--- src/rtl/prng_ctrl_if.sv ---
// Bundle of requester/generator signals shared by prng_ctrl and its environment.
// Optional seed-load inputs exist only when PRNG_CTRL_SEED_EN is defined.
// master = the controller side, slave = requesters plus generator.
interface prng_ctrl_if #(
    parameter int WORD_W = 8
);
    logic [1:0]        REQ;
    logic [1:0]        GNT;
    logic              RVALID;
    logic [WORD_W-1:0] RDATA;
    logic [1:0]        RACK;
    logic [1:0]        MODE;
    logic [3:0]        SEED;
    logic              SOUT;
`ifdef PRNG_CTRL_SEED_EN
    logic [3:0]        SEED_IN;
    logic              SEED_LD;

    modport master (
        input  REQ, RACK, SOUT, SEED_IN, SEED_LD,
        output GNT, RVALID, RDATA, MODE, SEED
    );
    modport slave (
        output REQ, RACK, SOUT, SEED_IN, SEED_LD,
        input  GNT, RVALID, RDATA, MODE, SEED
    );
`else
    modport master (
        input  REQ, RACK, SOUT,
        output GNT, RVALID, RDATA, MODE, SEED
    );
    modport slave (
        output REQ, RACK, SOUT,
        input  GNT, RVALID, RDATA, MODE, SEED
    );
`endif
endinterface

--- src/rtl/prng_ctrl.sv ---
// prng_ctrl: two-requester round-robin front end for a serial LFSR generator.
// A grant steps the generator WORD_W times, assembles the serial bits MSB
// first into a word, presents it with RVALID and waits for the owner's RACK.
// Optional seed loading is compiled in with macro PRNG_CTRL_SEED_EN.
module prng_ctrl #(
    parameter int WORD_W = 8
) (
    input  logic       CLK,
    input  logic       RSTn,
    prng_ctrl_if.master bus
);
    localparam int CNT_W = $clog2(WORD_W + 1);

`ifdef PRNG_CTRL_SEED_EN
    typedef enum logic [1:0] {S_IDLE = 2'd0, S_SEED = 2'd1, S_RUN = 2'd2, S_DONE = 2'd3} state_t;
`else
    typedef enum logic [1:0] {S_IDLE = 2'd0, S_RUN = 2'd2, S_DONE = 2'd3} state_t;
`endif

    state_t              r_state;
    state_t              w_state_next;
    logic [1:0]          r_gnt;
    logic                r_last;        // index of the requester granted last
    logic [CNT_W-1:0]    r_cnt;
    logic [WORD_W-2:0]   r_shift;       // MSB of the word never needs storing
    logic [WORD_W-1:0]   r_rdata;
    logic                r_rvalid;

    logic                w_start;
    logic                w_win;
    logic                w_ack;
    logic                w_last_bit;
    logic [WORD_W-1:0]   w_shift_next;
    logic                w_seed_pend;

    // Simultaneous requests go to the one not served last; otherwise the lone requester wins.
    assign w_win        = (bus.REQ == 2'b11) ? ~r_last : bus.REQ[1];
    // Only the granted requester's acknowledge counts; r_gnt is zero outside a transaction.
    assign w_ack        = |(bus.RACK & r_gnt);
    assign w_shift_next = {r_shift, bus.SOUT};
    assign w_last_bit   = (r_state == S_RUN) && (r_cnt == CNT_W'(WORD_W - 1));

`ifdef PRNG_CTRL_SEED_EN
    logic        r_seed_pend;
    logic [3:0]  r_seed_val;

    // A pulse arriving in the same cycle as the IDLE decision counts as pending.
    assign w_seed_pend = r_seed_pend | bus.SEED_LD;

    // Capture seed pulses in any state; the IDLE->SEED transition consumes them.
    always_ff @(posedge CLK or negedge RSTn) begin
        if (!RSTn) begin
            r_seed_pend <= 1'b0;
            r_seed_val  <= 4'h0;
        end else begin
            if (bus.SEED_LD) begin
                r_seed_val <= bus.SEED_IN;
            end
            if (r_state == S_IDLE && w_seed_pend) begin
                r_seed_pend <= 1'b0;
            end else if (bus.SEED_LD) begin
                r_seed_pend <= 1'b1;
            end
        end
    end

    assign bus.SEED = (r_state == S_SEED) ? r_seed_val : 4'h0;
    assign bus.MODE = (r_state == S_RUN)  ? 2'b11 :
                      (r_state == S_SEED) ? 2'b01 : 2'b00;
`else
    assign w_seed_pend = 1'b0;
    assign bus.SEED    = 4'h0;
    assign bus.MODE    = (r_state == S_RUN) ? 2'b11 : 2'b00;
`endif

    // State register.
    always_ff @(posedge CLK or negedge RSTn) begin
        if (!RSTn) begin
            r_state <= S_IDLE;
        end else begin
            r_state <= w_state_next;
        end
    end

    // Next-state logic; a pending seed load beats a request seen in the same cycle.
    always_comb begin
        w_state_next = r_state;
        w_start      = 1'b0;
        case (r_state)
            S_IDLE: begin
                if (w_seed_pend) begin
`ifdef PRNG_CTRL_SEED_EN
                    w_state_next = S_SEED;
`endif
                end else if (|bus.REQ) begin
                    w_state_next = S_RUN;
                    w_start      = 1'b1;
                end
            end
`ifdef PRNG_CTRL_SEED_EN
            S_SEED: w_state_next = S_IDLE;
`endif
            S_RUN: begin
                if (w_last_bit) begin
                    w_state_next = S_DONE;
                end
            end
            S_DONE: begin
                if (w_ack) begin
                    w_state_next = S_IDLE;
                end
            end
            default: w_state_next = S_IDLE;
        endcase
    end

    // Grant, bit capture and result presentation.
    always_ff @(posedge CLK or negedge RSTn) begin
        if (!RSTn) begin
            r_gnt    <= 2'b00;
            r_last   <= 1'b1;
            r_cnt    <= '0;
            r_shift  <= '0;
            r_rdata  <= '0;
            r_rvalid <= 1'b0;
        end else begin
            if (w_start) begin
                r_gnt  <= w_win ? 2'b10 : 2'b01;
                r_last <= w_win;
                r_cnt  <= '0;
            end
            if (r_state == S_RUN) begin
                r_shift <= w_shift_next[WORD_W-2:0];
                r_cnt   <= r_cnt + CNT_W'(1);
                if (w_last_bit) begin
                    r_rdata  <= w_shift_next;
                    r_rvalid <= 1'b1;
                end
            end
            if (r_state == S_DONE && w_ack) begin
                r_rvalid <= 1'b0;
                r_gnt    <= 2'b00;
            end
        end
    end

    assign bus.GNT    = r_gnt;
    assign bus.RVALID = r_rvalid;
    assign bus.RDATA  = r_rdata;
endmodule
--- src/flat_wrapper.sv ---
// flat-port wrapper written by rule: the top's interface ports become plain ports
module prng_ctrl_flat 
#(
    parameter int WORD_W = 8
)
  (CLK, RSTn, bus_REQ, bus_RACK, bus_SOUT, bus_GNT, bus_RVALID, bus_RDATA, bus_MODE, bus_SEED);
  prng_ctrl_if #(.WORD_W(WORD_W)) bus_i ();
  input  logic CLK;
  input  logic RSTn;
  input wire logic [$bits(bus_i.REQ)-1:0] bus_REQ;
  input wire logic [$bits(bus_i.RACK)-1:0] bus_RACK;
  input wire logic [$bits(bus_i.SOUT)-1:0] bus_SOUT;
  output wire logic [$bits(bus_i.GNT)-1:0] bus_GNT;
  output wire logic [$bits(bus_i.RVALID)-1:0] bus_RVALID;
  output wire logic [$bits(bus_i.RDATA)-1:0] bus_RDATA;
  output wire logic [$bits(bus_i.MODE)-1:0] bus_MODE;
  output wire logic [$bits(bus_i.SEED)-1:0] bus_SEED;
  assign bus_i.REQ = bus_REQ;
  assign bus_i.RACK = bus_RACK;
  assign bus_i.SOUT = bus_SOUT;
  assign bus_GNT = bus_i.GNT;
  assign bus_RVALID = bus_i.RVALID;
  assign bus_RDATA = bus_i.RDATA;
  assign bus_MODE = bus_i.MODE;
  assign bus_SEED = bus_i.SEED;
  prng_ctrl #(.WORD_W(WORD_W)) u_core (.CLK(CLK), .RSTn(RSTn), .bus(bus_i));
endmodule
--- config.mk ---
export PLATFORM = ihp-sg13g2
export DESIGN_NAME = prng_ctrl_flat
export DESIGN_NICKNAME = d
export VERILOG_FILES = /design/src/rtl/prng_ctrl_if.sv /design/src/rtl/prng_ctrl.sv /design/src/flat_wrapper.sv
export SDC_FILE = /design/constraint.sdc
export NUM_CORES = 1
export LEC_CHECK = 0
export ABC_AREA = 1
export BUFFER_PORTS_ARGS = -buffer_cell sg13g2_buf_1
export CAP_MARGIN = 10
export CORE_MARGIN = 22
export CORE_UTILIZATION = 40
export CTS_CLUSTER_DIAMETER = 30
export DETAILED_ROUTE_END_ITERATION = 10
export PLACE_DENSITY_LB_ADDON = 0.15
export SLEW_MARGIN = 30
export SYNTH_ARGS = -nofsm -noshare
export SYNTH_HDL_FRONTEND = slang
export SYNTH_SLANG_ARGS = --single-unit
--- constraint.sdc ---
create_clock -name CLK -period 1 [get_ports CLK]
set_clock_uncertainty 0.15 [all_clocks]
set_input_delay 0.3 -clock CLK [delete_from_list [all_inputs] [get_ports CLK]]
set_output_delay 0.3 -clock CLK [all_outputs]
set_load 0.05 [all_outputs]
==> summary.md, run 1 <==
| Metric | Value |
|---|---|
| Status | finished, violations left |
| Failing checks | negative setup slack |
| Ant. Diodes | 0 |
| PwrDens | 1694 nW/um2 |
| Setup TNS | -404.4 ps |
| Gpl congestion | 0.4840 |
| Core Footprint | 4768 um2 |
| Highest clock rate | 939.5 MHz |
| Most frequent cell after synthesis | nand2_1 |
| 1st-pass router iterations | 4 |
| Compound-Gate Fraction of Synth Area | 5.554% |
| Largest family of logic cells by synthesized area | simple AND/OR/NAND/NOR gates |
| XOR/XNOR share of the synthesized area | 0% |
| Total CTS buffers | 5 |
| Root buffer cell | buf_4 |
| Setup violators final | 12 |
| Remaining DRCs | 0 |
| Final Hold Viols | 0 |
| Area delta synth->final | 25.77% |
| R2r setup slk | -40 ps |
| Worst Setup Path Type | register to output pin |
| Final setup margin | -64.35 ps |
| Initial DRC Count | 25 |
| Post-Syn Area per Cell | 17.48 um2 |
| Gr usage total | 3.761% |
| Utilization after layout | 52.55% |
| Routed wire length per instance | 22.66 um |
| CTS tree | built |
| Total vias in the final route | 814 |
| N_taps | 0 |
| Sequential cell area | ~1200 um2 |
| Worst vdd ir | around 6.5 mV |
| FILL cells | between 200 and 300 |
| Hold WC Path Type | register to register |
| Synth area leader | dfrbpq_1 |
| Routed Antenna Nets | 0 |
| Cells after Synth | 114 |
| Final period util | 106.4% |
| Worst EP arrival | approximately 610 ps |
| Post-route minimum period | roughly 1100 ps |
| Critical path's largest stage delay | roughly 200 ps |
| Seq/Total Area, Yosys | 61.48% |
| Share of layout cells above drive strength 1 | 24.50% |
| Dpl hpwl | about 2600 um |
| Yosys cell types | 19 |
| Net total in the final layout | 157 |
| Port-buffer cells | 19 |
| Leading cell types by count after synthesis | nand2_1, dfrbpq_1, nand3_1 |
| Max FO, Critical Path | 3 |
| Clk pin slew, worst setup/hold paths | roughly 50 ps |
| DIE AREA | around 13000 um2 |
| Worst path required time | 550 ps |
| CP Launch Type | register |
| H-Tree Level Count | 2 |
| Vias in the first global route | 840 |
| Clock sinks | 25 |
| Placed cell areas | around 2200 um2 |
| Post-synth top area share | 61.48% |
| Cell area after synthesis | 1992 um2 |
| Worst-margin pin slew | 145.9 ps |
| Mux contribution to synthesized area | 4.554% |
| Row Count | 18 |
| Area occupied by multi-input gates | 633.2 um2 |
| Final wirelength | between 3000 and 4000 um |
| Critical Path Sink Type | output pin |
| Slowest CP cell | dfrbpq_2 |
| Initial antenna violation count | 0 |
| Leakage | 0.1547 uW |
| Final Cell Area | 2506 um2 |
| WHS | 144.6 ps |
| Largest net degree at the start of global routing | 9 |
| FF+latch count, synth | 25 |
| Top post-synthesis cells by area | dfrbpq_1, nand2_1, nand3_1, mux2_1, a21oi_1 |
| Maxcap violations | 0 |
| Slew Limit Fails | 0 |
| RSZ-0062 raised after global routing | yes |
| Die span in y | roughly 110 um |
| First-pass GRT wire length | just over 5000 um |
| Main synth FF type | dfrbpq_1 |
| Simple-gate share of the synthesized area | 21.31% |
| I/O pin count | 24 |
| Chip width | 114.6 um |
| Worst slew margin | 94.18% |
| DR vias/cell | 5.391 |
| Yosys warns | 1 |
| Ordered cell list for the critical path | inv_2 > nand2_2 > inv_4 > buf_8 |
| Gr ovfl total | 0 |
| Initial core utilization | 41.78% |
| Clock Path Buffers | 2 |
| Worst skew pair latency | 190 ps |
| Pins over their fanout limit | 0 |
[routing by layer]
metal   global-route usage, %  up-vias  share of wire, %  wire [um]
Metal1                      -      449                 -          -
Metal3                  6.137       20                45       1551
Metal2                  9.312      345                52       1778
Metal4                      0        0               2.7         91
Metal5                      0        -                 0          0
[what timing repair did]
action,4_1_cts,5_1_grt
setup buffers,2,0
gates resized for setup,18,20
hold buffers,0,0
endpoints found under the setup margin,13,28
[final timing paths]
kind / start / end / depth (start not counted)
max in group asynchronous: RSTn / u_core.r_last$_DFFE_PN1P_ / 2
max: u_core.r_state[0]$_DFFE_PN0P_ / bus_MODE[1] / 4
min reg2reg: u_core.bus.RDATA[5]$_DFFE_PN0P_ / u_core.bus.RDATA[5]$_DFFE_PN0P_ / 2
min in group asynchronous: RSTn / u_core.r_shift[0]$_DFFE_PN0P_ / 1
min: u_core.bus.RDATA[5]$_DFFE_PN0P_ / u_core.bus.RDATA[5]$_DFFE_PN0P_ / 2
max reg2reg: u_core.r_state[0]$_DFFE_PN0P_ / u_core.bus.RDATA[0]$_DFFE_PN0P_ / 8
[cell type report]
class	count	area share, %
Inverter	10	2.462
Multi-Input combinational cell	69	25.27
Clock inverter	3	0.6517
Tie cell	4	1.159
Clock buffer	5	2.896
Timing Repair Buffer	35	18.39
Sequential cell	25	49.17
[report_power, final]
part | internal [uW] | switching [uW] | total [uW]
clock network | 194 | 215 | 409
logic | 745 | 888 | 1630
registers | 2010 | 198 | 2200
total | 2940 | 1300 | 4250
[placed cells by master, fill, tap and decap left out, types with 2 or more instances in the layout]
master	instances
inv_1	11
nor3_2	2
nand2_2	3
buf_2	5
buf_1	14
o21ai_1	5
dfrbpq_2	4
mux2_1	5
tielo	4
a21oi_1	6
nor2_1	4
nand3_1	12
dfrbpq_1	21
buf_4	12
buf_8	9
nand2_1	29
[worst max-delay path: cells and delay by family (launching register included)]
| family | cells | cell delay [ps] |
|---|---|---|
| DFF | 1 | 200 |
| buffers and inverters | 3 | 170 |
| and+or+nand+nor | 1 | 60 |
[flip-flops by register name, indices dropped and copies added, names as in the netlist]
name	count
u_core.r_last	1
u_core.r_state	2
u_core.bus.RVALID	1
u_core.r_cnt	4
u_core.bus.GNT	2
u_core.r_shift	7
u_core.bus.RDATA	8
[kinds of logic after synthesis]
family / count (synthesis)
flip-flops: 25
other: 1
buffers and inverters: 19
AO/OA/AOI/OAI: 12
AND/OR/NAND/NOR: 52
multiplexers: 5
[stage by stage]
step	total power, uW	worst slack [ps]	std cells
after detailed placement	3538	1.602	141
after global placement	3518	27.68	141
final	4246	-64.35	151
after CTS	4069	-78.21	151
after floorplan	3141	-25.38	117
after global routing	4459	-115.7	151
No activity file was read; power rests on OpenSTA's default activity.
==> run 2: changes to the inputs <==
Settings changed: SETUP_SLACK_MARGIN set to 0.2.
==> summary.md, run 2 (synthesis results as in run 1) <==
| Metric | Value |
|---|---|
| Status | finished, violations left |
| Failing checks | negative setup slack |
| Max FO, Critical Path | 3 |
| Leakage | 0.1353 uW |
| Remaining DRCs | 0 |
| DR vias/cell | 5.311 |
| Hold WC Path Type | input pin to register |
| Initial antenna violation count | 0 |
| Clk pin slew, worst setup/hold paths | 50 ps |
| Core Footprint | around 4800 um2 |
| N_taps | 0 |
| DR WL Metal4 | 29 um |
| Worst-margin pin slew | 185.8 ps |
| Power share of the combinational group | between 40% and 50% |
| Switching Share | between 30 and 40% |
| Max reg flops | 8 |
| Setup violators final | 22 |
| Worst skew pair latency | ~190 ps |
| Port-buffer cells | 19 |
| Worst Setup Path Type | register to register |
| Root buffer cell | buf_4 |
| DR top layer | Metal4 |
| Row Count | 18 |
| Vias in the first global route | 951 |
| Total CTS buffers | 5 |
| Commonest non-fill, non-tap cell in the layout | buf_1 |
| Total vias in the final route | ~960 |
| Most frequent cells in the layout | buf_1, nand2_2, buf_8, dfrbpq_1 |
| Largest net degree at the start of global routing | 9 |
| CTS tree | built |
| RSZ-0062 raised after global routing | yes |
| Pins over their fanout limit | 0 |
| Routed Antenna Nets | 0 |
| Final period util | 112.6% |
| 1st-pass router iterations | 4 |
| Net total in the final layout | between 150 and 200 |
| Ant. Diodes | 0 |
| Worst path required time | a little over 900 ps |
| Area delta synth->final | 58.29% |
| Clk pwr share | 8.0% |
| Gr usage total | 4.518% |
| Final Hold Viols | 0 |
| Clock sinks | 25 |
| FILL cells | between 200 and 250 |
| Maxcap violations | 0 |
| Share of layout cells above drive strength 1 | 44.44% |
| H-Tree Level Count | 2 |
| Slew Limit Fails | 0 |
| Highest clock rate | slightly below 900 MHz |
| Gr ovfl total | 0 |
| Metal3 WL | 1676 um |
| Initial core utilization | 41.78% |
| Worst vdd ir | about 7.6 mV |
| Pre-CTS setup slack | 10.25 ps |
| CP Launch Type | register |
| Utilization after layout | 66.13% |
| Sequential share of power | 43.1% |
| P_int | 3626 uW |
| I/O pin count | 24 |
| Worst slew margin | 92.59% |
| Initial DRC Count | between 40 and 50 |
| Critical Path Sink Type | register |
| Final setup margin | -125.6 ps |
| P_sw | 1577 uW |
| Clock Path Buffers | 2 |
| First-pass GRT wire length | 6184 um |
| PwrDens | 1650 nW/um2 |
| Routed wire length per instance | 23.01 um |
| Worst EP arrival | about 1000 ps |
| Chip width | 114.6 um |
| Post-route minimum period | 1126 ps |
| Final wirelength | ~4100 um |
| Die span in y | 114.6 um |
| DIE AREA | ~13000 um2 |
| Dpl hpwl | 2697 um |
| WL Metal2 | 2434 um |
| Hold buffer count at cts | 0 |
| Gpl congestion | 0.4985 |
==> run 2: cell type report <==
| cell class | instances | area, um2 | area share (%) |
|---|---|---|---|
| flip-flops and latches | 25 | 1246 | 39.53 |
| clock buffers | 5 | 72.58 | 2.301 |
| inverters | 10 | 61.69 | 1.956 |
| tie cells | 4 | 29.03 | 0.9206 |
| multi-input cells | 69 | 729.4 | 23.13 |
| clock inverters | 3 | 16.33 | 0.5178 |
| repair buffers | 64 | 997.9 | 31.65 |
==> run 2: metrics by stage <==
stage / TNS, ps / cell area, um2 / hold slack [ps] / std cells / total power [uW]
6_report: -2187 / 3153 / 145.5 / 180 / 5203
3_5_place_dp: 0 / 2370 / 130.9 / 142 / 3689
2_1_floorplan: 0 / 2130 / 116.1 / 117 / 3315
4_1_cts: -1219 / 2979 / 142.1 / 173 / 4938
3_3_place_gp: 0 / 2370 / 125.5 / 142 / 3666
5_1_grt: -3392 / 3153 / 143.1 / 180 / 5446
==> run 2: power by group through the flow <==
stage | registers [uW] | clock network, uW | logic, uW
after floorplan | 2510 | 0 | 806
after global placement | 2200 | 0 | 1460
after detailed placement | 2210 | 0 | 1480
after CTS | 2230 | 427 | 2280
after global routing | 2270 | 467 | 2710
final | 2240 | 417 | 2540
==> run 2: worst max-delay path: stages (launching register included) <==
cell and delay (ps):
dfrbpq_2 190, inv_2 30, nand2_2 60, inv_4 40, buf_8 70, buf_16 60, nand3_1 170, buf_1 110
buf_1 70, o21ai_1 40
==> run 2: what timing repair did <==
action,4_1_cts,5_1_grt
setup buffers,23,7
gates resized for setup,60,20
pin swaps,5,10
endpoints found under the setup margin,37,38
==> run 2: final timing paths <==
| check | start | endpoint | cells after the start | slack (ps) |
|---|---|---|---|---|
| max | u_core.r_state[0]$_DFFE_PN0P_ | u_core.r_state[0]$_DFFE_PN0P_ | 9 | -130 |
| min | bus_SOUT | u_core.bus.RDATA[0]$_DFFE_PN0P_ | 3 | 150 |
| max reg2reg | u_core.r_state[0]$_DFFE_PN0P_ | u_core.r_state[0]$_DFFE_PN0P_ | 9 | -130 |
| min reg2reg | u_core.r_last$_DFFE_PN1P_ | u_core.r_last$_DFFE_PN1P_ | 2 | 150 |
| max in group asynchronous | RSTn | u_core.bus.RVALID$_DFFE_PN0P_ | 3 | 320 |
| min in group asynchronous | RSTn | u_core.r_shift[1]$_DFFE_PN0P_ | 2 | 240 |
==> run 2: layer usage <==
metal   vias up  GRT usage [%]
Metal1      513              -
Metal2      433          12.58
Metal3       10          6.335
Metal4        0              0
Metal5        -              0
==> run 3: changes to the inputs <==
Settings changed: BUFFER_PORTS_ARGS -buffer_cell sg13g2_buf_1 to not set, DONT_BUFFER_PORTS set to 1.
==> summary.md, run 3 (synthesis results as in run 1) <==
| Metric | Value |
|---|---|
| Metal3 GRT Util | between 6 and 7% |
| H-Tree Level Count | 2 |
| Clock Path Buffers | 2 |
| Net total in the final layout | about 150 |
| Most frequent cells in the layout | nand2_2, nand2_1, buf_1, dfrbpq_2 |
| Max FO, Critical Path | 2 |
| Critical R2R Launch | u_core.r_state[0]$_DFFE_PN0P_ |
| GRT Metal2 Usage | 9.426% |
| 1st-pass router iterations | 4 |
| Initial DRC Count | 26 |
| Slew Limit Fails | 0 |
| Gr ovfl total | 0 |
| Gr usage total | ~3.8% |
| Worst EP arrival | ~670 ps |
| R2r setup slk | -60 ps |
| Initial core utilization | 41.78% |
| Share of layout cells above drive strength 1 | 39.01% |
| Die span in y | 114.6 um |
| Critical path's largest stage delay | 190 ps |
| DIE AREA | 13130 um2 |
| Final period util | 112.1% |
| CP startpoint | u_core.r_state[0]$_DFFE_PN0P_ |
| Setup crit end | bus_MODE[0] |
| Worst path required time | 550 ps |
| Ordered cell list for the critical path | inv_2 > nand2_2 > inv_2 > buf_8 > buf_16 |
| Max reg flops | 8 |
| Total vias in the final route | 783 |
| CTS tree | built |
| Highest clock rate | 892.1 MHz |
| R2R cell count | 9 |
| Remaining DRCs | 0 |
| Worst slew margin | 90.75% |
| Clk pin slew, worst setup/hold paths | 50 ps |
| DR vias/cell | 5.553 |
| Commonest non-fill, non-tap cell in the layout | nand2_2 |
| FILL cells | 266 |
| I/O pin count | 24 |
| Final setup margin | -121.0 ps |
| Leakage | 0.1600 uW |
| Row Count | 18 |
| Root buffer cell | buf_4 |
| Vias in the first global route | 838 |
| CP Launch Type | register |
| Pre-CTS setup slack | 37.20 ps |
| Core Footprint | 4768 um2 |
| Hold WC Path Type | input pin to asynchronous set/reset pin |
| Area delta synth->final | 24.95% |
| Routed wire length per instance | around 24 um |
| Final Non-Filler Cells | 141 |
| Failing checks | negative setup slack |
| Gpl congestion | 0.4880 |
| Final Hold Viols | 0 |
| N_taps | 0 |
| Initial antenna violation count | 0 |
| Final wirelength | 3366 um |
| DP Cell Count | 120 |
| Worst-margin pin slew | 231.9 ps |
| Slowest CP cell | dfrbpq_2 |
| Setup violators final | 13 |
| Worst skew pair latency | 190 ps |
| Chip width | 114.6 um |
| Dpl hpwl | 2365 um |
| First-pass GRT wire length | 5119 um |
| Metal4 usage | 0% |
| Worst vdd ir | 11.38 mV |
| Routed Antenna Nets | 0 |
| Ant. Diodes | 0 |
| Critical Path Sink Type | output pin |
| Post-route minimum period | 1121 ps |
| Clock sinks | 25 |
| RSZ-0062 raised after global routing | yes |
| Reg-to-reg critical path endpoint | u_core.bus.RDATA[7]$_DFFE_PN0P_ |
| PwrDens | 1726 nW/um2 |
| Worst Setup Path Type | register to output pin |
| CP most frequent cell | inv_2 |
| Total CTS buffers | 5 |
| GR peak layer | Metal2 |
| Pins over their fanout limit | 0 |
| Maxcap violations | 0 |
| Port-buffer cells | 0 |
| Status | finished, violations left |
| Largest net degree at the start of global routing | 26 |
run 3: changes by cell type in the layout (fill, tap and decap cells not counted), moves of 3 or more:
cell and delta:
nand2_1 +4, buf_8 -14, nand2_2 -4, buf_16 -3, buf_1 -19
run 3: cell type report:
| type | instances | area, um2 | share of cell area, % |
|---|---|---|---|
| Sequential cell | 25 | 1248 | 50.15 |
| Inverter | 10 | 58.06 | 2.332 |
| Timing Repair Buffer | 25 | 361.1 | 14.50 |
| Multi-Input combinational cell | 69 | 704.0 | 28.28 |
| Clock buffer | 5 | 72.58 | 2.915 |
| Clock inverter | 3 | 16.33 | 0.6560 |
| Tie cell | 4 | 29.03 | 1.166 |
run 3: metrics by stage:
step	power (uW)	TNS, ps	instance area, um2	utilization (%)	hold WS (ps)
after floorplan	3315	0	2130	-	116.1
after global placement	3531	0	2141	44.90	124.7
after detailed placement	3537	0	2141	44.90	129.3
after CTS	4217	-597.5	2424	50.84	57.38
after global routing	4513	-1425	2489	52.21	50.07
final	4297	-764.6	2489	52.21	51.18
run 3: report_power, final:
group	switching, uW	internal, uW	total (uW)
clock network	221	194	416
logic	639	732	1370
registers	468	2040	2510
total	1330	2970	4300
run 3: what timing repair did:
item | CTS | global route
setup buffers | 11 | 2
endpoints found under the setup margin | 37 | 38
gates cloned | 0 | 0
resized for setup | 24 | 9
pin swaps | 11 | 4
hold buffers | 0 | 0
run 3: per-layer routing:
layer   vias up  wire [um]
Metal1      431          -
Metal3        4       1484
Metal5        -          0
Metal2      348       1854
Metal4        0         28
run 3: how the worst min path moves through the flow:
stage	end	from
2_1_floorplan	u_core.r_last$_DFFE_PN1P_	u_core.r_last$_DFFE_PN1P_
3_3_place_gp	u_core.r_state[1]$_DFFE_PN0P_	u_core.r_state[0]$_DFFE_PN0P_
3_5_place_dp	u_core.r_state[1]$_DFFE_PN0P_	u_core.r_state[0]$_DFFE_PN0P_
4_1_cts	u_core.bus.RDATA[2]$_DFFE_PN0P_	RSTn
5_1_grt	u_core.bus.RDATA[2]$_DFFE_PN0P_	RSTn
6_report	u_core.bus.RDATA[2]$_DFFE_PN0P_	RSTn
run 3: critical path, delay by kind of cell, from the launching register on:
kind                   cells  cell delay [ps]
AND/OR/NAND/NOR            1               50
buffers and inverters      4              240
flip-flops                 1              190
